This design was run with modified .lib files in place of the original ASAP7 PDK's. Gate delays, capacitances and power were changed (see the excerpt below), so these are not the results of the original ASAP7. The PDK's .lef, .gds and wire RC files are unchanged.

--- src/rtl/cpu_fetch.sv ---
// Instruction-fetch stage: owns the PC, issues word requests to instruction
// memory, tracks outstanding requests in a 2-entry tag queue and hands
// returned instructions to decode through a 2-entry in-order buffer.
// Redirects from execute retarget the PC, kill in-flight fetches and flush
// the buffer. Total occupancy (outstanding + buffered) never exceeds two,
// so neither queue can overflow.
module cpu_fetch #(
    parameter logic [31:0] RESET_PC = 32'h0000_0000
) (
    input  logic        clk,
    input  logic        rst,
    output logic        imem_req_valid,
    input  logic        imem_req_ready,
    output logic [31:0] imem_req_addr,
    input  logic        imem_resp_valid,
    input  logic [31:0] imem_resp_data,
    input  logic        redirect_valid,
    input  logic [31:0] redirect_pc,
    input  logic        stall,
    output logic        inst_valid,
    output logic [31:0] instruction,
    output logic [31:0] pc_out
);

    localparam logic [31:0] NOP_INSTR = 32'h0000_0013;

    logic [31:0] pc_q, pc_d;

    logic [31:0] tag_pc_q   [2];
    logic [31:0] tag_pc_d   [2];
    logic        tag_kill_q [2];
    logic        tag_kill_d [2];
    logic [1:0]  outstanding_q, outstanding_d;

    logic [31:0] buf_pc_q  [2];
    logic [31:0] buf_pc_d  [2];
    logic [31:0] buf_ins_q [2];
    logic [31:0] buf_ins_d [2];
    logic [1:0]  count_q, count_d;

    logic        pop;
    logic        credit;
    logic        accept;
    logic        resp_take;
    logic        resp_keep;
    logic [2:0]  occupancy;

    // Target alignment forces the two low redirect bits to zero.
    logic        unused_redirect_lsbs;
    assign unused_redirect_lsbs = ^redirect_pc[1:0];

    // Handshake and credit: a slot is free once this cycle's pop is counted.
    always_comb begin
        pop            = (count_q != 2'd0) && !stall;
        occupancy      = {1'b0, outstanding_q} + {1'b0, count_q};
        credit         = (occupancy - {2'b00, pop}) < 3'd2;
        imem_req_valid = credit && !redirect_valid && !rst;
        accept         = imem_req_valid && imem_req_ready;
        resp_take      = imem_resp_valid && (outstanding_q != 2'd0);
        resp_keep      = resp_take && !tag_kill_q[0] && !redirect_valid;
    end

    // Next PC: sequential advance on accept, redirect target overrides.
    always_comb begin
        pc_d = pc_q;
        if (accept) begin
            pc_d = pc_q + 32'd4;
        end
        if (redirect_valid) begin
            pc_d = {redirect_pc[31:2], 2'b00};
        end
    end

    // Tag queue: response pops the head first, then an accept appends behind
    // whatever remains; a redirect marks every surviving entry as killed.
    always_comb begin
        tag_pc_d      = tag_pc_q;
        tag_kill_d    = tag_kill_q;
        outstanding_d = outstanding_q;
        if (resp_take) begin
            tag_pc_d[0]   = tag_pc_q[1];
            tag_kill_d[0] = tag_kill_q[1];
            outstanding_d = outstanding_q - 2'd1;
        end
        if (accept) begin
            tag_pc_d[outstanding_d[0]]   = pc_q;
            tag_kill_d[outstanding_d[0]] = 1'b0;
            outstanding_d                = outstanding_d + 2'd1;
        end
        if (redirect_valid) begin
            tag_kill_d[0] = 1'b1;
            tag_kill_d[1] = 1'b1;
        end
    end

    // Output buffer: decode pop shifts the head out before a live response
    // is appended; a redirect empties it regardless of the other two.
    always_comb begin
        buf_pc_d  = buf_pc_q;
        buf_ins_d = buf_ins_q;
        count_d   = count_q;
        if (pop) begin
            buf_pc_d[0]  = buf_pc_q[1];
            buf_ins_d[0] = buf_ins_q[1];
            count_d      = count_q - 2'd1;
        end
        if (resp_keep) begin
            buf_pc_d[count_d[0]]  = tag_pc_q[0];
            buf_ins_d[count_d[0]] = imem_resp_data;
            count_d               = count_d + 2'd1;
        end
        if (redirect_valid) begin
            count_d = 2'd0;
        end
    end

    // State registers; reset clears all bookkeeping so stale responses drop.
    always_ff @(posedge clk or posedge rst) begin
        if (rst) begin
            pc_q          <= RESET_PC;
            outstanding_q <= 2'd0;
            count_q       <= 2'd0;
            for (int i = 0; i < 2; i++) begin
                tag_pc_q[i]   <= 32'd0;
                tag_kill_q[i] <= 1'b0;
                buf_pc_q[i]   <= 32'd0;
                buf_ins_q[i]  <= 32'd0;
            end
        end else begin
            pc_q          <= pc_d;
            outstanding_q <= outstanding_d;
            count_q       <= count_d;
            for (int i = 0; i < 2; i++) begin
                tag_pc_q[i]   <= tag_pc_d[i];
                tag_kill_q[i] <= tag_kill_d[i];
                buf_pc_q[i]   <= buf_pc_d[i];
                buf_ins_q[i]  <= buf_ins_d[i];
            end
        end
    end

    // Decode-facing outputs; a bubble presents a NOP at PC 0.
    always_comb begin
        imem_req_addr = pc_q;
        inst_valid    = (count_q != 2'd0);
        instruction   = inst_valid ? buf_ins_q[0] : NOP_INSTR;
        pc_out        = inst_valid ? buf_pc_q[0] : 32'd0;
    end

endmodule

--- config.mk ---
export PLATFORM = asap7
export DESIGN_NAME = cpu_fetch
export DESIGN_NICKNAME = d
export VERILOG_FILES = /design/src/rtl/cpu_fetch.sv
export SDC_FILE = /design/constraint.sdc
export NUM_CORES = 1
export LEC_CHECK = 0
export BUFFER_PORTS_ARGS = -buffer_cell BUFx4_ASAP7_75t_R
export CELL_PAD_IN_SITES_DETAIL_PLACEMENT = 1
export CELL_PAD_IN_SITES_GLOBAL_PLACEMENT = 1
export CORE_ASPECT_RATIO = 0.8
export CORE_MARGIN = 3
export CORE_UTILIZATION = 48
export CORNER = TC
export DETAILED_ROUTE_END_ITERATION = 12
export PLACE_DENSITY = 0.92
export SYNTH_ARGS = -nofsm -noshare
export SYNTH_HDL_FRONTEND = slang
export SYNTH_SLANG_ARGS = --single-unit
export TC_NLDM_LIB_FILES = /design/modified/asap7sc7p5t_AO_RVT_TT_nldm_211120.lib /design/modified/asap7sc7p5t_INVBUF_RVT_TT_nldm_220122.lib /design/modified/asap7sc7p5t_OA_RVT_TT_nldm_211120.lib /design/modified/asap7sc7p5t_SIMPLE_RVT_TT_nldm_211120.lib /design/modified/asap7sc7p5t_SEQ_RVT_TT_nldm_220123.lib
--- constraint.sdc ---
# times in ps, capacitances in fF
create_clock -name clk -period 1435 [get_ports clk]
set_clock_uncertainty 15 [all_clocks]
set_input_delay 0 -clock clk [delete_from_list [all_inputs] [get_ports clk]]
set_output_delay 0 -clock clk [all_outputs]
set_load 3 [all_outputs]
--- asap7_excerpts/config.mk ---
# Excerpt of asap7/config.mk
# The design's config.mk overrides what is set with ?=.
export DONT_USE_CELLS          = *x1p*_ASAP7* *xp*_ASAP7*
export DONT_USE_CELLS          += SDF* ICG*
export PLACE_DENSITY ?= 0.60
export MIN_ROUTING_LAYER       ?= M2
export MIN_CLK_ROUTING_LAYER   ?= M4
export MAX_ROUTING_LAYER       ?= M7
--- asap7_excerpts/tech.lef ---
# Excerpt of asap7/lef/asap7_tech_1x_201209.lef
LAYER M1
  TYPE ROUTING ;
  DIRECTION VERTICAL ;
  PITCH 0.036 ;
  WIDTH 0.018 ;
END M1
LAYER M2
  TYPE ROUTING ;
  DIRECTION HORIZONTAL ;
  WIDTH 0.018 ;
  PITCH 0.045 0.036 ;
END M2
LAYER M3
  TYPE ROUTING ;
  DIRECTION VERTICAL ;
  PITCH 0.036 ;
  WIDTH 0.018 ;
END M3
LAYER M4
  TYPE ROUTING ;
  DIRECTION HORIZONTAL ;
  PITCH 0.048 ;
  WIDTH 0.024 ;
END M4
LAYER M5
  TYPE ROUTING ;
  DIRECTION VERTICAL ;
  PITCH 0.048 ;
  WIDTH 0.024 ;
END M5
LAYER M6
  TYPE ROUTING ;
  DIRECTION HORIZONTAL ;
  PITCH 0.064 ;
  WIDTH 0.032 ;
END M6
LAYER M7
  TYPE ROUTING ;
  DIRECTION VERTICAL ;
  PITCH 0.064 ;
  WIDTH 0.032 ;
  TYPE ROUTING ;
  DIRECTION VERTICAL ;
END M7
# Excerpt of asap7/lef/asap7sc7p5t_28_R_1x_220121a.lef
SITE asap7sc7p5t
  CLASS CORE ;
  SIZE 0.054 BY 0.270 ;
END asap7sc7p5t
--- asap7_excerpts/setRC.tcl ---
# Excerpt of asap7/setRC.tcl
# Resistance in kohm and capacitance in fF, per um of wire. Final timing uses extracted values instead.
set_layer_rc -layer M2 -resistance 4.62311E-02 -capacitance 1.84542E-01
set_layer_rc -layer M3 -resistance 3.63251E-02 -capacitance 1.53955E-01
set_layer_rc -layer M4 -resistance 2.03083E-02 -capacitance 1.89434E-01
set_layer_rc -layer M5 -resistance 1.93005E-02 -capacitance 1.71593E-01
set_layer_rc -layer M6 -resistance 1.18619E-02 -capacitance 1.76146E-01
set_layer_rc -layer M7 -resistance 1.25311E-02 -capacitance 1.47030E-01
set_wire_rc -signal -resistance 3.23151E-02 -capacitance 1.73323E-01
set_wire_rc -clock -resistance 5.13971E-02 -capacitance 1.44549E-01
--- asap7_excerpts/modified/cells.lib ---
/* modified .lib: these are not the original PDK's values */
/* An excerpt, not the whole library; the values are the modified ones that the flow read. Cells:
   for some kinds of gate, the type with the most total area after synthesis of run 1. It also
   covers part of the worst setup path after layout of run 1. Some of that path's arcs have their
   delay table, with only the index points near the path's slews and loads. Where several tables fit
   an arc's edges, the slowest sets its delay; tables that set no delay on this path are left out.
   Further tables are examples, with their first few index points only. All files have the units and
   conditions of the first. Everything else is left out. */
/* /design/modified/asap7sc7p5t_AO_RVT_TT_nldm_211120.lib (modified) */
library (asap7sc7p5t_AO_RVT_TT_nldm_211120) {
  delay_model : table_lookup;
  capacitive_load_unit (1,ff);
  leakage_power_unit : "1pW";
  time_unit : "1ps";
  voltage_unit : "1V";
  input_threshold_pct_fall : 50;
  input_threshold_pct_rise : 50;
  nom_voltage : 0.7;
  output_threshold_pct_fall : 50;
  output_threshold_pct_rise : 50;
  slew_lower_threshold_pct_fall : 10;
  slew_lower_threshold_pct_rise : 10;
  slew_upper_threshold_pct_fall : 90;
  slew_upper_threshold_pct_rise : 90;
  lu_table_template (delay_template_7x7_x1) {
    variable_1 : input_net_transition;
    variable_2 : total_output_net_capacitance;
  }
  power_lut_template (power_template_7x7_x1) {
    variable_1 : input_transition_time;
    variable_2 : total_output_net_capacitance;
  }
  cell (AO21x1_ASAP7_75t_R) {
    area : 0.08748;
    leakage_power () {
      value : 57.0265;
    }
    pin (Y) {
      direction : output;
      function : "(A1 * A2) + (B)";
      timing () {
        related_pin : "B";
        timing_sense : positive_unate;
        timing_type : combinational;
        when : "(!A1 * A2)";
        cell_fall (delay_template_7x7_x1) {
          index_1 ("40, 80");
          index_2 ("0.72, 1.44");
          values ( \
            "24.6004, 27.2638", \
            "29.8767, 32.6635" \
          );
        }
      }
      internal_power () {
        related_pin : "B";
        when : "(!A1 * !A2)";
        rise_power (power_template_7x7_x1) {
          index_1 ("5, 10, 20");
          index_2 ("0.72, 1.44");
          values ( \
            "0.0909648, 0.0946134", \
            "0.0872208, 0.0906633", \
            "0.0835524, 0.0864537" \
          );
        }
      }
    }
    pin (A1) {
      direction : input;
      capacitance : 0.644989;
    }
    pin (A2) {
      direction : input;
      capacitance : 0.661223;
    }
    pin (B) {
      direction : input;
      capacitance : 0.662055;
    }
  }
  cell (AOI211x1_ASAP7_75t_R) {
    area : 0.17496;
    pin (Y) {
      direction : output;
      function : "(!A1 * !B * !C) + (!A2 * !B * !C)";
      timing () {
        related_pin : "C";
        timing_sense : negative_unate;
        timing_type : combinational;
        when : "(!A1 * A2 * !B)";
        cell_fall (delay_template_7x7_x1) {
          index_1 ("80, 160, 320");
          index_2 ("0.72, 1.44");
          values ( \
            "17.9268, 22.7726", \
            "24.0004, 30.5419", \
            "32.2345, 41.0349" \
          );
        }
      }
    }
    pin (A1) {
      direction : input;
      capacitance : 0.952768;
    }
    pin (A2) {
      direction : input;
      capacitance : 1.04987;
    }
    pin (B) {
      direction : input;
      capacitance : 1.02158;
    }
    pin (C) {
      direction : input;
      capacitance : 1.11846;
    }
  }
}
/* /design/modified/asap7sc7p5t_INVBUF_RVT_TT_nldm_220122.lib (modified) */
library (asap7sc7p5t_INVBUF_RVT_TT_nldm_211120) {
  lu_table_template (delay_template_7x7_x1) {
    variable_1 : input_net_transition;
    variable_2 : total_output_net_capacitance;
  }
  cell (BUFx2_ASAP7_75t_R) {
    area : 0.0729;
    leakage_power () {
      value : 68.213;
    }
    pin (Y) {
      direction : output;
      function : "A";
    }
    pin (A) {
      direction : input;
      capacitance : 0.475508;
    }
  }
  cell (BUFx3_ASAP7_75t_R) {
    area : 0.08748;
    pin (Y) {
      direction : output;
      function : "A";
      timing () {
        related_pin : "A";
        timing_sense : positive_unate;
        timing_type : combinational;
        cell_rise (delay_template_7x7_x1) {
          index_1 ("160, 320");
          index_2 ("46.08, 92.16");
          values ( \
            "132.079, 210.52", \
            "148.301, 226.414" \
          );
        }
      }
    }
    pin (A) {
      direction : input;
      capacitance : 0.560335;
    }
  }
  cell (INVx1_ASAP7_75t_R) {
    area : 0.04374;
    leakage_power () {
      value : 48.6009;
    }
    pin (Y) {
      direction : output;
      function : "!A";
      timing () {
        related_pin : "A";
        timing_sense : negative_unate;
        timing_type : combinational;
        cell_rise (delay_template_7x7_x1) {
          index_1 ("20, 40, 80, 160");
          index_2 ("0.72, 1.44, 2.88");
          values ( \
            "11.5932, 15.2686, 21.1646", \
            "15.6899, 20.6986, 28.2361", \
            "21.0838, 28.1233, 38.7407", \
            "28.5652, 38.3047, 53.061" \
          );
        }
      }
    }
    pin (A) {
      direction : input;
      capacitance : 0.644725;
    }
  }
}
/* /design/modified/asap7sc7p5t_OA_RVT_TT_nldm_211120.lib (modified) */
library (asap7sc7p5t_OA_RVT_TT_nldm_211120) {
  lu_table_template (delay_template_7x7_x1) {
    variable_1 : input_net_transition;
    variable_2 : total_output_net_capacitance;
  }
  cell (OA211x2_ASAP7_75t_R) {
    area : 0.11664;
    leakage_power () {
      value : 77.6385;
    }
    pin (Y) {
      direction : output;
      function : "(A1 * B * C) + (A2 * B * C)";
      timing () {
        related_pin : "A1";
        timing_sense : positive_unate;
        timing_type : combinational;
        cell_rise (delay_template_7x7_x1) {
          index_1 ("5, 10");
          index_2 ("1.44, 2.88, 5.76");
          values ( \
            "25.7887, 29.8929, 36.7451", \
            "27.17, 31.2792, 38.1234" \
          );
        }
      }
    }
    pin (A1) {
      direction : input;
      capacitance : 0.575949;
    }
    pin (A2) {
      direction : input;
      capacitance : 0.609951;
    }
    pin (B) {
      direction : input;
      capacitance : 0.464698;
    }
    pin (C) {
      direction : input;
      capacitance : 0.477256;
    }
  }
}
/* /design/modified/asap7sc7p5t_SIMPLE_RVT_TT_nldm_211120.lib (modified) */
library (asap7sc7p5t_SIMPLE_RVT_TT_nldm_211120) {
  lu_table_template (delay_template_7x7_x1) {
    variable_1 : input_net_transition;
    variable_2 : total_output_net_capacitance;
  }
  power_lut_template (power_template_7x7_x1) {
    variable_1 : input_transition_time;
    variable_2 : total_output_net_capacitance;
  }
  cell (AND2x2_ASAP7_75t_R) {
    area : 0.08748;
    leakage_power () {
      value : 122.825;
    }
    pin (Y) {
      direction : output;
      function : "(A * B)";
    }
    pin (A) {
      direction : input;
      capacitance : 0.536492;
    }
    pin (B) {
      direction : input;
      capacitance : 0.584217;
    }
  }
  cell (AND4x1_ASAP7_75t_R) {
    area : 0.10206;
    pin (Y) {
      direction : output;
      function : "(A * B * C * D)";
      timing () {
        related_pin : "B";
        timing_sense : positive_unate;
        timing_type : combinational;
        cell_rise (delay_template_7x7_x1) {
          index_1 ("10, 20, 40");
          index_2 ("11.52, 23.04, 46.08");
          values ( \
            "91.5193, 146.622, 256.525", \
            "94.1228, 149.232, 259.137", \
            "99.4801, 154.616, 264.53" \
          );
        }
      }
    }
    pin (A) {
      direction : input;
      capacitance : 0.660028;
    }
    pin (B) {
      direction : input;
      capacitance : 0.613298;
    }
    pin (C) {
      direction : input;
      capacitance : 0.609727;
    }
    pin (D) {
      direction : input;
      capacitance : 0.630235;
    }
  }
  cell (NAND2x1_ASAP7_75t_R) {
    area : 0.08748;
    leakage_power () {
      value : 56.566;
    }
    pin (Y) {
      direction : output;
      function : "(!A) + (!B)";
      timing () {
        related_pin : "A";
        timing_sense : negative_unate;
        timing_type : combinational;
        cell_rise (delay_template_7x7_x1) {
          index_1 ("5, 10, 20");
          index_2 ("0.72, 1.44, 2.88");
          values ( \
            "9.44316, 12.1406, 17.4017", \
            "11.0042, 13.7901, 19.0337", \
            "14.3331, 17.0666, 22.3752" \
          );
        }
      }
      internal_power () {
        related_pin : "B";
        rise_power (power_template_7x7_x1) {
          index_1 ("5, 10");
          index_2 ("0.72, 1.44, 2.88");
          values ( \
            "0.29472, 0.306444, 0.31594", \
            "0.283126, 0.292311, 0.302936" \
          );
        }
      }
    }
    pin (A) {
      direction : input;
      capacitance : 0.881263;
    }
    pin (B) {
      direction : input;
      capacitance : 0.881395;
    }
  }
  cell (NOR2x1_ASAP7_75t_R) {
    area : 0.08748;
    leakage_power () {
      value : 74.6771;
    }
    pin (Y) {
      direction : output;
      function : "(!A * !B)";
      timing () {
        related_pin : "A";
        timing_sense : negative_unate;
        timing_type : combinational;
        cell_rise (delay_template_7x7_x1) {
          index_1 ("5, 10");
          index_2 ("0.72, 1.44, 2.88");
          values ( \
            "11.3953, 14.84, 21.6263", \
            "13.2414, 16.7134, 23.5349" \
          );
        }
      }
    }
    pin (A) {
      direction : input;
      capacitance : 0.881197;
    }
    pin (B) {
      direction : input;
      capacitance : 0.895118;
    }
  }
  cell (OR2x2_ASAP7_75t_R) {
    area : 0.08748;
    leakage_power () {
      value : 90.1116;
    }
    pin (Y) {
      direction : output;
      function : "(A) + (B)";
    }
    pin (A) {
      direction : input;
      capacitance : 0.663799;
    }
    pin (B) {
      direction : input;
      capacitance : 0.682201;
    }
  }
  cell (OR4x1_ASAP7_75t_R) {
    area : 0.10206;
    pin (Y) {
      direction : output;
      function : "(A) + (B) + (C) + (D)";
      timing () {
        related_pin : "D";
        timing_sense : positive_unate;
        timing_type : combinational;
        cell_rise (delay_template_7x7_x1) {
          index_1 ("20, 40");
          index_2 ("0.72, 1.44");
          values ( \
            "20.0089, 23.1778", \
            "24.8617, 28.0529" \
          );
        }
      }
    }
    pin (A) {
      direction : input;
      capacitance : 0.780989;
    }
    pin (B) {
      direction : input;
      capacitance : 0.72293;
    }
    pin (C) {
      direction : input;
      capacitance : 0.717588;
    }
    pin (D) {
      direction : input;
      capacitance : 0.743074;
    }
  }
  cell (TIEHIx1_ASAP7_75t_R) {
    area : 0.04374;
    leakage_power () {
      value : 0.57871;
    }
    pin (H) {
      direction : output;
      function : "1";
    }
  }
  cell (XNOR2x2_ASAP7_75t_R) {
    area : 0.16038;
    leakage_power () {
      value : 106.442;
    }
    pin (Y) {
      direction : output;
      function : "(A * B) + (!A * !B)";
      timing () {
        related_pin : "A";
        timing_sense : positive_unate;
        timing_type : combinational;
        when : "B";
        cell_rise (delay_template_7x7_x1) {
          index_1 ("5, 10");
          index_2 ("1.44, 2.88");
          values ( \
            "16.3112, 19.0639", \
            "17.1712, 19.9236" \
          );
        }
      }
    }
    pin (A) {
      direction : input;
      capacitance : 1.23527;
    }
    pin (B) {
      direction : input;
      capacitance : 1.19424;
    }
  }
}
/* /design/modified/asap7sc7p5t_SEQ_RVT_TT_nldm_220123.lib (modified) */
library (asap7sc7p5t_SEQ_RVT_TT_nldm_220123) {
  lu_table_template (delay_template_7x7) {
    variable_1 : input_net_transition;
    variable_2 : total_output_net_capacitance;
  }
  power_lut_template (passive_power_template_7x1) {
    variable_1 : input_transition_time;
  }
  cell (DFFASRHQNx1_ASAP7_75t_R) {
    area : 0.37908;
    leakage_power () {
      value : 196.217;
    }
    pin (QN) {
      direction : output;
      function : "IQN";
      timing () {
        related_pin : "CLK";
        timing_sense : non_unate;
        timing_type : rising_edge;
        cell_fall (delay_template_7x7) {
          index_1 ("20, 40, 80");
          index_2 ("2.88, 5.76");
          values ( \
            "77.3676, 91.7393", \
            "83.4321, 97.8081", \
            "92.2283, 106.608" \
          );
        }
      }
    }
    pin (CLK) {
      direction : input;
      capacitance : 0.527705;
      internal_power () {
        when : "(!D * !RESETN * !SETN * !QN)";
        rise_power (passive_power_template_7x1) {
          index_1 ("5, 10");
          values ( \
            "0.395181, 0.39088" \
          );
        }
      }
    }
    pin (D) {
      direction : input;
      capacitance : 0.640314;
    }
    pin (RESETN) {
      direction : input;
      capacitance : 0.843361;
    }
    pin (SETN) {
      direction : input;
      capacitance : 1.23057;
    }
    ff (IQN,IQNN) {
      clear : "!SETN";
      clocked_on : "CLK";
      next_state : "!D";
      preset : "!RESETN";
    }
  }
}
# results with the modified .lib
## After elaboration in Yosys (flattened, before gate mapping)

Cells that the tools add are included.
W data, S select, Z words.

| word-level totals | value |
|---|---|
| bits in registers | 230 |

| operators by class | value |
|---|---|
| $add $sub $neg | 7 |
| order comparisons | 5 |
| muxes and demuxes | 27 |
| bitwise operators | 4 |
| reductions and logical operators | 16 |

Operator list:

| cell | count |
|---|---|
| $mux W32 | 9 |
| $bwmux W64 | 3 |
| $mux W64 | 3 |
| $demux W32 S1 | 2 |
| $add A32 B3 Y32 const B | 1 |
| $mux W2 | 7 |
| $logic_and A1 B1 Y1 | 9 |
| $reduce_bool A2 Y1 | 3 |
| $add A2 B1 Y2 const B | 2 |
| $ge A2 B2 Y1 const B | 2 |
| $logic_not A1 Y1 | 4 |
| $lt A2 B1 Y1 const B | 2 |
| $not A1 Y2 | 2 |
| $sub A2 B1 Y2 const B | 2 |
| $add A2 B2 Y3 | 1 |
| $lt A3 B2 Y1 const B | 1 |
| $sub A3 B1 Y3 | 1 |
| $and A2 B2 Y2 | 1 |
| $mux W1 | 2 |
| $not A2 Y2 | 1 |
| $demux W1 S1 | 1 |

## Logic depth before layout (Yosys ltp)

Gate-level depths: netlist of run 1.

| depth | value |
|---|---|
| word-level depth | 12 |
| mapped depth | 10 |
| mapped depth without buffers | 6 |

## Least setup slack after synthesis of run 1

Ideal clock, no wire load.

| timing path | value |
|---|---|
| kind | input -> register |
| from | input rst |
| to | register tag_pc_q[10] (netlist name) |
| library setup time | 24.4 ps |
| data arrival time | 1,091.3 ps |
| setup slack | 304.3 ps |
| cell stages on the path | 9 |
| path buffers | 3 |
| path through | INVx1 -> AND3x1 -> AND4x1 -> BUFx3 -> AND2x2 -> BUFx4f -> NAND2x1 -> BUFx6f -> AOI21x1 |

| between the ends | value |
|---|---|
| cells in the longest elaborated chain, start to end | 3 |

Ends and longest elaborated chain:

| what | RTL line | source |
|---|---|---|
| from (decl) | 11 | `input logic rst,` |
| $logic_not A1 Y1 (no line) | n/a |  |
| $logic_and A1 B1 Y1 | 57 | `imem_req_valid = credit && !redirect_valid && !rst;` |
| $logic_and A1 B1 Y1 | 58 | `accept = imem_req_valid && imem_req_ready;` |
| to (signal, indexed assignment) | 134 | `tag_pc_q[i] <= tag_pc_d[i];` |
| to (decl) | 29 | `logic [31:0] tag_pc_q [2];` |

Every way passes these cells.
A chain may end at the register's enable or synchronous reset.

## Worst setup path after layout of run 1

| timing path | value |
|---|---|
| from | register count_q[0] |
| to | register tag_pc_q[57] (netlist name) |

| between the ends | value |
|---|---|
| cells in the longest elaborated chain, start to end | 8 |

Ends and longest elaborated chain:

| what | RTL line | source |
|---|---|---|
| from (decl) | 39 | `logic [1:0] count_q, count_d;` |
| from (signal assigned) | 132 | `count_q <= count_d;` |
| branches (longest 2 deep; another with $add A2 B2 Y3) | n/a |  |
| $sub A3 B1 Y3 * | 56 | `credit = (occupancy - {2'b00, pop}) < 3'd2;` |
| $lt A3 B2 Y1 * | 56 |  |
| $logic_and A1 B1 Y1 * (2 in series) | 57 |  |
| $logic_and A1 B1 Y1 * | 58 |  |
| $mux W64 * | 85 | `if (accept) begin` |

Mark *: on every way between the ends.

## Use of the excerpt's cells after synthesis of run 1

Instances and area:

| library cell | count | total area (um^2) |
|---|---|---|
| DFFASRHQNx1 | 223 | 84.535 |
| AO21x1 | 127 | 11.110 |
| NAND2x1 | 103 | 9.010 |
| OA211x2 | 65 | 7.582 |
| AND2x2 | 81 | 7.086 |
| INVx1 | 138 | 6.036 |
| NOR2x1 | 69 | 6.036 |
| AOI211x1 | 31 | 5.424 |
| BUFx2 | 70 | 5.103 |
| OR2x2 | 35 | 3.062 |
| XNOR2x2 | 14 | 2.245 |
| AND4x1 | 15 | 1.531 |
| BUFx3 | 11 | 0.962 |
| OR4x1 | 7 | 0.714 |
| TIEHIx1 | 1 | 0.044 |
| other types (20) | 168 | 19.173 |
| all cells | 1,158 | 169.653 |

## Cell delays on the worst setup path of the routed design of run 1

With extracted wires. A load is pins plus wire; the timer also models wire resistance, so a delay can differ from the table's value at that load.

| start of the path | value |
|---|---|
| kind | register -> register |
| clock arrival at the launching flip-flop | 133.0 ps |

Arc by arc:

| library cell | pins | transitions | input wire delay (ps) | slew at the input (ps) | load capacitance (fF) | cell delay (ps) | arrival at the output (ps) |
|---|---|---|---|---|---|---|---|
| DFFASRHQNx1 | CLK -> QN | rise -> fall | 0.0 | 20.2 | 5.09 | 88.1 | 221.1 |
| INVx1 | A -> Y | fall -> rise | 0.6 | 58.7 | 2.00 | 27.6 | 249.3 |
| OR4x1 | D -> Y | rise -> rise | 0.1 | 32.7 | 0.94 | 24.0 | 273.4 |
| AND4x1 | B -> Y | rise -> rise | 0.1 | 13.1 | 18.38 | 121.2 | 394.7 |
| AND3x1 | C -> Y | rise -> rise | 3.1 | 214.5 | 19.37 | 143.5 | 541.2 |
| BUFx3 | A -> Y | rise -> rise | 0.8 | 223.5 | 46.31 | 123.1 | 665.0 |
| AOI211x1 | C -> Y | rise -> fall | 28.9 | 217.4 | 1.21 | 31.9 | 725.8 |
| AO21x1 | B -> Y | fall -> fall | 0.2 | 48.5 | 1.12 | 27.2 | 753.1 |

| at the end point | value |
|---|---|
| data arrival time | 753.3 ps |
| required time | 1,546.2 ps |
| setup slack | 793.0 ps |

# results with the modified .lib
==> results of run 1 <==
==> kinds of logic after synthesis <==
kind of cell,count (synthesis)
xor+xnor,14
compound gates,352
other cells,2
simple gates,337
buf+inv,230
flops,223
==> registers in the layout, indices dropped and copies added (netlist names) <==
name	count
tag_pc_q	61
buf_ins_q	64
imem_req_addr	30
outstanding_q	2
tag_kill_q	2
count_q	2
buf_pc_q	62
==> metal layers <==
| layer | vias up | track usage, % |
|---|---|---|
| M1 | 5051 | - |
| M2 | 8434 | 21.99 |
| M3 | 1506 | 24.19 |
| M4 | 230 | 4.331 |
| M5 | 2 | 2.497 |
| M6 | 0 | 0 |
| M7 | - | 0 |
==> power groups by stage <==
stage / Sequential [mW] / Combinational [mW] / Clock (mW)
after floorplan: 0.370 / 0.143 / 0
after global placement: 0.374 / 0.160 / 0
after detailed placement: 0.375 / 0.163 / 0
after CTS: 0.369 / 0.200 / 0.221
after global routing: 0.375 / 0.224 / 0.232
final: 0.374 / 0.217 / 0.226
==> through the flow <==
| step | power, mW | instances |
|---|---|---|
| detailed placement | 0.5388 | 1588 |
| global route | 0.8308 | 2029 |
| global placement | 0.5339 | 1588 |
| floorplan | 0.5132 | 1381 |
| finish | 0.8169 | 2029 |
| CTS | 0.7899 | 1976 |
==> cell usage in the layout, fill, tap and decap left out, drive strengths merged, types with 2 or more instances in the layout <==
cell,synthesis,layout
BUF,91,614
DFFASRHQN,223,223
TIEHI,1,223
INV,139,142
AO21,127,127
NAND2,104,104
AND2,81,81
NOR2,69,69
OA21,65,65
OA211,65,65
OR2,35,35
AOI21,31,31
AOI211,31,31
OAI21,17,17
AND4,15,15
XNOR2,14,14
AO32,14,14
AND3,10,10
OR3,8,8
OR4,8,8
OR5,3,3
AND5,3,3
AO221,2,2
TIELO,1,2
==> layout make-up <==
cell class                      instances  area (sq um)  share of cell area [%]
Inverter                              139         6.138                   2.675
Clock inverter                          3        0.2187                 0.09532
Tie cell                              225         9.842                   4.289
Clock buffer                           54         8.034                   3.501
Multi-Input combinational cell        703         71.11                   30.99
Tap cell                              122         3.558                   1.550
Timing Repair Buffer                  560         46.01                   20.05
Sequential cell                       223         84.53                   36.84
==> worst max-delay path: stages (launching register included) <==
cell	delay (ps)
DFFASRHQNx1	88
INVx1	28
OR4x1	24
AND4x1	121
AND3x1	143
BUFx3	123
AOI211x1	32
AO21x1	27
==> worst max-delay path by stage <==
| stage | cells past startpoint | start | endpoint | slack [ps] |
|---|---|---|---|---|
| after global placement | 8 | redirect_valid | tag_pc_q[56] | 754 |
| after floorplan | 9 | rst | tag_pc_q[10] | 304 |
| after detailed placement | 8 | redirect_valid | tag_pc_q[53] | 746 |
| after global routing | 7 | count_q[0] | tag_pc_q[43] | 779 |
| final | 7 | count_q[0] | tag_pc_q[57] | 793 |
| after CTS | 7 | count_q[0] | tag_pc_q[62] | 828 |
==> reports/metrics.cfg, run 1 <==
[status]
status = completed

[logic_synthesis]
ys_top_cells_by_count = DFFASRHQNx1 (223), INVx1 (138), AO21x1 (127)
synth-async-reset-ratio_pct = 100.0
synth_fa_ha_area_share_pct = 0
syn_inst = 1158
synth.most_common_cell = DFFASRHQNx1
synth-compound-area-share_pct = 22.56
synth_top_area_share_pct = 49.83
ys.flop_type = DFFASRHQNx1
synth_cell_types = 35
synth-warning-count = 1
seq_area_frac_synth_pct = 49.83
yosys.area_share.simple_pct = 18.02
synth_area_per_cell_sq_um = 0.1465
synth_top_area_cell = DFFASRHQNx1
synth_comb_area_leader = compound AO/OA/AOI/OAI gates
synthTopCellsByArea = DFFASRHQNx1 (50%), AO21x1 (6.5%), NAND2x1 (5.3%), OA211x2 (4.5%), AND2x2 (4.2%)
synth_area_sq_um = 169.7
ys_seq_elements = 223
synth_xor_area_share_pct = 1.323

[timing]
rsz0062_at_grt = false
worst_slew_pin_slew_ps = 271.6
fin_crit_ps = 642.0
fmaxAchievable_mhz = 1558
relSlewSlack_pct = 15.11
hold_ws_ps = 7.307
drv_slew = 0
hold_viol = 0
final.setup.tns_ps = 0
min_period_over_period_pct = 44.74
timing.final.ws_setup_ps = 793.0
setup_violations = 0

[cells_and_area]
diodes = 0
design_area_sq_um = 229.4
area_growth_pct = 35.24
fillCellCount = 2659
drive_gt1_share_pct = 46.46
final_core_util_pct = 66.49
nets = 1953

[floorplan]
design.core.area_sq_um = 345.1
num_rows = 61
dieArea_sq_um = 616.4
initial_core_util_pct = 49.16
die_w_um = 27.02
ios = 168
die_y_um = 22.82

[global_routing]
grt_pass1_wl_um = 8635
grt-ovfl-total = 0
track_usage_pct = 10.96
grt_pass1_vias = 13760
grt_start_max_net_pins = 96

[clock_network]
h-tree-depth = 1
insertion_delay_ps = 138
cts_tree = built
root_buffer = BUFx4
ctsLongestPathBuffers = 3
post-cts-setup-buffer-count = 0
cts-hold-fix-buffers = 331
clkTransAtPathRegs_ps = 24
cts_buffers = 31
cts.sinks = 223

[route]
viasPerCell = 7.503
top_layer = M6
route.m3.wl_um = 3418
drtIter0Drc = 378
routedLengthm2_um = 1885
vias = 15220
wire_per_inst_um = 3.187
wl_m4_um = 861
dr.pass1.iters = 4
ant_nets = 0
drc_errors = 0
totalWireLength_um = 6467

[worst_setup_path]
worst_r2r_endpoint = tag_pc_q[57]
reg2reg_depth = 7
end_kind = flop
worstPathArrival_ps = 753
critPathKind = reg -> reg
crit_path_max_fanout = 44
reg2reg_slack_ps = 793
crit_required_ps = 1546
r2r_start = count_q[0]
worstSetupStartpointType = flop

[hold_path]
min_to = imem_req_addr[26]
hold_class = in -> reg
min_from = redirect_pc[26]
hold_depth = 8

[power_and_ir_drop]
switching_share_pct = 26.58
power_switching_mw = 0.2171
p_clk_share_pct = 27.7
pwr-share-comb_pct = 26.6
power_density_nw_per_um2 = 3560
p_leak_nw = 103.5
power_frac_seq_pct = 45.7
peakVddDrop_uv = 1831
p_int_mw = 0.5997

[place]
place_area_sq_um = 193.1
place_congestion = 0.5545
portBuffers = 163
pre_cts_slack_ps = 745.7
hpwl_um = 2880

[job]
drv_cap = 0

No activity file was read; power rests on OpenSTA's default activity.
==> inputs of run 2 (changes only) <==
ABC_AREA = 1   (was unset)
PLACE_DENSITY = 0.91   (was 0.92)
clock period = 665 ps   (was 1435 ps; I/O delays follow)
# results with the modified .lib
==> run 2 against run 1 <==
The flow now finishes with violations (hold timing, slew limit). Combinational power increased to 3.4 times the previous value. Via count increased by 7.1%. Synthesized cell count increased by 21%. Non-clock buffer count decreased by 5. Largest cell class is now multi-input combinational cells.
==> reports/metrics.cfg, run 2 <==
[status]
status = finished with violations  ; was completed
violations = hold timing, slew limit

[clock_network]
ctsLongestPathBuffers = 3  ; unchanged
cts_tree = built  ; unchanged
cts-hold-fix-buffers = 371  ; was 331
cts_resized = 0
insertion_delay_ps = 113  ; was 138 ps
root_buffer = BUFx8  ; was BUFx4
cts_buffers = 16  ; was 31
cts.sinks = 223  ; unchanged
clkTransAtPathRegs_ps = 22  ; was 24 ps
h-tree-depth = 1  ; unchanged
post-cts-setup-buffer-count = 0  ; unchanged

[logic_synthesis]
syn_inst = 1401  ; was 1158
synth-async-reset-ratio_pct = 100.0  ; unchanged
synth_cell_types = 28  ; was 35
synth_area_per_cell_sq_um = 0.1395  ; was 0.1465 sq um
synthTopCellsByArea = DFFASRHQNx1 (43%), NOR2x1 (11%), NAND2x1 (8.7%), AOI21x1 (8.0%), OAI21x1 (6.4%)  ; was DFFASRHQNx1 (50%), AO21x1 (6.5%), NAND2x1 (5.3%), OA211x2 (4.5%), AND2x2 (4.2%)
synth-warning-count = 1  ; unchanged
synth_top_area_cell = DFFASRHQNx1  ; unchanged
synth-compound-area-share_pct = 20.22  ; was 22.56%
synth_fa_ha_area_share_pct = 0  ; unchanged
synth_area_sq_um = 195.4  ; was 169.7 sq um
ys_seq_elements = 223  ; unchanged
yosys.area_share.simple_pct = 27.57  ; was 18.02%
synth.most_common_cell = NOR2x1  ; was DFFASRHQNx1
synth_top_area_share_pct = 43.27  ; was 49.83%
synth_xor_area_share_pct = 1.313  ; was 1.323%
ys.flop_type = DFFASRHQNx1  ; unchanged
ys_top_cells_by_count = NOR2x1 (244), DFFASRHQNx1 (223), NAND2x1 (194)  ; was DFFASRHQNx1 (223), INVx1 (138), AO21x1 (127)
synth_comb_area_leader = simple AND/OR/NAND/NOR gates  ; was compound AO/OA/AOI/OAI gates
seq_area_frac_synth_pct = 43.27  ; was 49.83%

[power_and_ir_drop]
power_switching_mw = 0.7069  ; was 0.2171 mW
pwr-share-comb_pct = 33.1  ; was 26.6%
power_density_nw_per_um2 = 8754  ; was 3560 nW/um^2
switching_share_pct = 31.91  ; was 26.58%
power_frac_seq_pct = 45.5  ; was 45.7%
p_clk_share_pct = 21.4  ; was 27.7%
p_leak_nw = 113.9  ; was 103.5 nW
peakVddDrop_uv = 3710  ; was 1831 uV
p_total_mw = 2.215  ; was 0.8169 mW
p_int_mw = 1.508  ; was 0.5997 mW

[cells_and_area]
regArea_sq_um = 84.53  ; unchanged
final_core_util_pct = 64.03  ; was 66.49%
drive_gt1_share_pct = 29.82  ; was 46.46%
multi_input_area_sq_um = 95.97  ; was 71.11 sq um
layout_commonest_cell = BUFx2  ; unchanged
diodes = 0  ; unchanged
top_register = buf_ins_q  ; unchanged
fillCellCount = 2979  ; was 2659
area_growth_pct = 29.51  ; was 35.24%
largest_registers = buf_ins_q: 64 flops, buf_pc_q: 62 flops, tag_pc_q: 61 flops  ; unchanged
nets = 2159  ; was 1953
instances_no_fill = 2229  ; was 2029
final_cell_mix = BUFx2 (372), NOR2x1 (244), DFFASRHQNx1 (223), TIEHIx1 (223), NAND2x1 (194)  ; was BUFx2 (383), DFFASRHQNx1 (223), TIEHIx1 (223)
largest_register_ffs = 64  ; unchanged

[route]
dr.pass1.iters = 4  ; unchanged
wire_per_inst_um = 2.830  ; was 3.187 um
ant_nets = 0  ; unchanged
drc_errors = 0  ; unchanged
totalWireLength_um = 6308  ; was 6467 um
viasPerCell = 7.318  ; was 7.503
drtIter0Drc = 314  ; was 378
vias = 16310  ; was 15220

[worst_setup_path]
end_kind = output port  ; was flop
crit_start = count_q[0]  ; unchanged
worstSetupStartpointType = flop  ; unchanged
cp_slowest_cell = BUFx6f  ; was AND3x1
r2r_start = count_q[0]  ; unchanged
crit_chain = NAND2x1 > INVx4 > BUFx6f > NOR2x1 > BUFx4  ; was INVx1 > OR4x1 > AND4x1 > AND3x1 > BUFx3 > AOI211x1 > AO21x1
reg2reg_depth = 9  ; was 7
critPathKind = reg -> out  ; was reg -> reg
crit_required_ps = 650  ; was 1546 ps
slowest_delay_ps = 92  ; was 143 ps
crit_path_max_fanout = 66  ; was 44
worstPathArrival_ps = 536  ; was 753 ps

[place]
portBuffers = 163  ; unchanged
place_congestion = 0.5667  ; was 0.5545
hpwl_um = 3316  ; was 2880 um
pre_cts_slack_ps = 180.2  ; was 745.7 ps
dp.cells = 1829  ; was 1588

[floorplan]
ios = 168  ; unchanged
initial_core_util_pct = 49.44  ; was 49.16%
num_rows = 65  ; was 61
die_w_um = 28.56  ; was 27.02 um
die_y_um = 24.05  ; was 22.82 um
design.core.area_sq_um = 395.2  ; was 345.1 sq um
dieArea_sq_um = 686.7  ; was 616.4 sq um

[timing]
hold_viol = 2  ; was 0
worst_slew_pin_slew_ps = 414.7  ; was 271.6 ps
min_period_over_period_pct = 82.84
rsz0062_at_grt = false  ; unchanged
final.setup.tns_ps = 0  ; unchanged
hold_ws_ps = -5.359  ; was 7.307 ps
fin_crit_ps = 550.9
drv_slew = 64  ; was 0
setup_violations = 0  ; unchanged
timing.final.ws_setup_ps = 114.1  ; was 793.0 ps
fmaxAchievable_mhz = 1815
relSlewSlack_pct = -29.60  ; was 15.11%

[hold_path]
hold_class = in -> async  ; was in -> reg

[global_routing]
grt-ovfl-total = 0  ; unchanged
grt_start_max_net_pins = 101  ; was 96
grt_pass1_vias = 15470  ; was 13760
track_usage_pct = 10.71  ; was 10.96%
grt_pass1_wl_um = 9424  ; was 8635 um

[job]
drv_cap = 0  ; unchanged

run 2: cell types whose count changed in the layout (fill, tap and decap cells not counted), sizes merged, moves of 58 or more:
cell	before	now
OR3	8	66
NOR2	69	245
OAI21	17	107
OA211	65	0
NAND2	104	195
AOI21	31	134
AND2	81	1
run 2: layout make-up:
cell class	instances	share of cell area, %
Inverter	122	2.207
Sequential cell	223	33.41
Clock inverter	3	0.1901
Timing Repair Buffer	555	18.17
Multi-Input combinational cell	946	37.92
Tie cell	225	3.889
Clock buffer	25	2.720
Tap cell	130	1.498
run 2: stage by stage:
| step | hold slack [ps] | area, sq um |
|---|---|---|
| final | -5.359 | 253.1 |
| after global routing | 0.1812 | 253.1 |
| after CTS | 0.4318 | 253.0 |
| after detailed placement | 15.11 | 218.6 |
| after global placement | 15.43 | 218.6 |
| after floorplan | -14.46 | 205.2 |
run 2: path summary, 6_finish.rpt:
| kind | endpoint | slack [ps] |
|---|---|---|
| max | pc_out[1] | 114 |
| min | count_q[1] | -5 |
| max reg2reg | buf_ins_q[56] | 138 |
| min reg2reg | buf_pc_q[54] | 47 |
| max in group asynchronous | buf_ins_q[3] | 490 |
| min in group clk | tag_kill_q[1] | 1 |
run 2: cell families (layout without fill, tap and decap cells):
kind of cell / after synthesis / in the layout
XOR/XNOR: 16 / 16
AND/OR/NAND/NOR: 567 / 567
flip-flops: 223 / 223
other: 2 / 225
AO/OA/AOI/OAI: 363 / 363
buffers and inverters: 230 / 705
run 2: metal layers:
| layer | up-vias | routed length (um) | global-route usage [%] |
|---|---|---|---|
| M5 | 4 | 351 | 3.414 |
| M6 | 4 | 0 | 0 |
| M3 | 1332 | 3363 | 24.24 |
| M7 | - | 0 | 0 |
| M4 | 225 | 693 | 2.726 |
| M1 | 5624 | - | - |
| M2 | 9122 | 1899 | 21.20 |
run 2: critical path, delay by kind of cell (launching register included):
kind          cells  cell delay, ps
flops             1              90
buf+inv           3             214
simple gates      2              80
run 2: power by group through the flow:
stage	Clock [mW]	Combinational [mW]	Sequential (mW)
after CTS	0.470	0.708	0.998
after global placement	0	0.605	1.01
after global routing	0.485	0.762	1.01
final	0.475	0.733	1.01
after floorplan	0	0.541	0.997
after detailed placement	0	0.615	1.01
==> inputs of run 3 (changes only) <==
CORE_UTILIZATION = 43   (was 48)
PLACE_DENSITY = 0.87   (was 0.91)
clock period = 465 ps   (was 665 ps; I/O delays follow)
# results with the modified .lib
==> run 3 against run 2 <==
The flow now finishes without violations. Sequential share of layout area shrank 0.36 points. Final cell count grew 1.5%. Die area grew 8.9%. Count of clock-buffer cells in the layout is the same. Non-clock buffer count grew 26. First-iteration DRC count shrank 16%.
==> reports/metrics.cfg, run 3 (same netlist as run 2, synthesis figures left out) <==
[status]
status = completed  ; was finished with violations

[place]
hpwl_um = 3420  ; was 3316 um
place_congestion = 0.5611  ; was 0.5667
portBuffers = 163  ; unchanged

[floorplan]
num_rows = 69  ; was 65
die_w_um = 29.83  ; was 28.56 um
die_y_um = 25.07  ; was 24.05 um
initial_core_util_pct = 44.14  ; was 49.44%
dieArea_sq_um = 747.8  ; was 686.7 sq um
design.core.area_sq_um = 442.6  ; was 395.2 sq um
ios = 168  ; unchanged

[clock_network]
cts.sinks = 223  ; unchanged
cts_tree = built  ; unchanged
clkTransAtPathRegs_ps = 22  ; about the same
ctsLongestPathBuffers = 3  ; unchanged
insertion_delay_ps = 112  ; was 113 ps
h-tree-depth = 1  ; unchanged
root_buffer = BUFx8  ; unchanged
cts_buffers = 16  ; unchanged

[hold_path]
hold_depth = 6
hold_class = in -> reg  ; was in -> async

[timing]
relSlewSlack_pct = 16.08  ; was -29.60%
hold_viol = 0  ; was 2
fmaxAchievable_mhz = 2203
fin_crit_ps = 453.8
worst_slew_pin_slew_ps = 268.5  ; was 414.7 ps
setup_violations = 0  ; unchanged
rsz0062_at_grt = false  ; unchanged
min_period_over_period_pct = 97.60
final.setup.tns_ps = 0  ; unchanged
drv_slew = 0  ; was 64

[route]
totalWireLength_um = 5850  ; was 6308 um
wire_per_inst_um = 2.586  ; was 2.830 um
vias = 15660  ; was 16310
dr.pass1.iters = 4  ; unchanged
drtIter0Drc = 265  ; was 314
drc_errors = 0  ; unchanged
ant_nets = 0  ; unchanged
viasPerCell = 6.923  ; was 7.318

[worst_setup_path]
crit_required_ps = 534  ; was 650 ps
reg2reg_slack_ps = 11  ; was 138 ps
crit_path_max_fanout = 62  ; was 66
reg2reg_depth = 9  ; unchanged
end_kind = flop  ; was output port
worstPathArrival_ps = 523  ; was 536 ps
worstSetupStartpointType = flop  ; unchanged
critPathKind = reg -> reg  ; was reg -> out

[cells_and_area]
largest_registers = buf_ins_q: 64 flops, buf_pc_q: 62 flops, tag_pc_q: 61 flops  ; unchanged
drive_gt1_share_pct = 30.70  ; was 29.82%
nets = 2185  ; was 2159
multi_input_area_sq_um = 96.02  ; was 95.97 sq um
top_register = buf_ins_q  ; unchanged
largest_register_ffs = 64  ; unchanged
regArea_sq_um = 84.53  ; unchanged
diodes = 0  ; unchanged
final_cell_mix = BUFx2 (379), NOR2x1 (244), DFFASRHQNx1 (223), TIEHIx1 (223), NAND2x1 (193)  ; was BUFx2 (372), NOR2x1 (244), DFFASRHQNx1 (223), TIEHIx1 (223), NAND2x1 (194)
layout_commonest_cell = BUFx2  ; unchanged
area_growth_pct = 30.92  ; was 29.51%
fillCellCount = 3218  ; was 2979

[power_and_ir_drop]
power_frac_seq_pct = 45.5  ; about the same
p_clk_share_pct = 21.3  ; was 21.4%
p_int_mw = 2.166  ; was 1.508 mW
p_leak_nw = 116.8  ; was 113.9 nW
p_total_mw = 3.152  ; was 2.215 mW
power_switching_mw = 0.9854  ; was 0.7069 mW
power_density_nw_per_um2 = 12320  ; was 8754 nW/um^2
peakVddDrop_uv = 5375  ; was 3710 uV
pwr-share-comb_pct = 33.2  ; was 33.1%
switching_share_pct = 31.27  ; was 31.91%

[global_routing]
grt_pass1_wl_um = 8835  ; was 9424 um
track_usage_pct = 9.233  ; was 10.71%
grt-ovfl-total = 0  ; unchanged
grt_start_max_net_pins = 98  ; was 101
grt_pass1_vias = 15230  ; was 15470

[job]
drv_cap = 0  ; unchanged

## run 3: cell count changes in the layout (fill, tap and decap cells not counted), sizes merged
cell / before / now
BUF: 580 / 606
CKINVDC: 1 / 0
## run 3: path summary, 6_finish.rpt
check,from,end
worst min-delay path,imem_req_ready,outstanding_q[0]
worst max-delay path,count_q[0],tag_pc_q[7]
max in group asynchronous,rst,buf_pc_q[3]
worst max register to register,count_q[0],tag_pc_q[7]
min in group asynchronous,rst,imem_req_addr[28]
worst min register to register,buf_pc_q[57],buf_pc_q[57]
## run 3: area by class of cell
type | instances | share of cell area (%)
multi-input cells | 946 | 37.54
flip-flops and latches | 223 | 33.05
repair buffers | 581 | 19.04
tie cells | 225 | 3.847
clock buffers | 25 | 2.690
inverters | 122 | 2.194
well taps | 138 | 1.573
clock inverters | 2 | 0.07410
## run 3: power groups by stage
stage / registers (mW) / clock network [mW] / logic (mW)
floorplan: 1.42 / 0 / 0.773
global placement: 1.45 / 0 / 0.872
detailed placement: 1.45 / 0 / 0.888
CTS: 1.43 / 0.669 / 1.03
global route: 1.45 / 0.688 / 1.09
finish: 1.44 / 0.670 / 1.05
## run 3: what timing repair did
action | 4_1_cts | 5_1_grt
setup buffers | 1 | 1
endpoints found under the hold margin | 355 | 2
hold buffers | 377 | 2
pin swaps | 0 | 0
setup endpoints to repair | 26 | 19
resized for setup | 3 | 3
## run 3: per-stage QoR
step / instance area [sq um] / std cells / setup WS, ps / hold WS [ps] / utilization [%]
2_1_floorplan: 205.2 / 1624 / 6.033 / -14.46 / -
3_3_place_gp: 220.8 / 1855 / 48.60 / 9.835 / 49.88
3_5_place_dp: 220.8 / 1855 / 43.09 / 9.900 / 49.88
4_1_cts: 255.5 / 2259 / 6.006 / -5.879 / 57.72
5_1_grt: 255.8 / 2262 / 0.6216 / 3.402 / 57.79
6_report: 255.8 / 2262 / 11.16 / 6.121 / 57.79
## run 3: worst max-delay path, cell delays in order (launching register included)
cell and delay, ps:
DFFASRHQNx1 76, BUFx3 41, AOI21x1 18, NOR2x1 24, NAND3x1 31, BUFx3 58, NOR2x2 20, BUFx8 63
NOR2x1 35, AO21x1 22
## run 3: metal layers
layer	routed length, um	track usage [%]
M7	0	0
M4	517	2.399
M3	3187	21.41
M5	283	2.445
M2	1861	18.16
M6	0	0
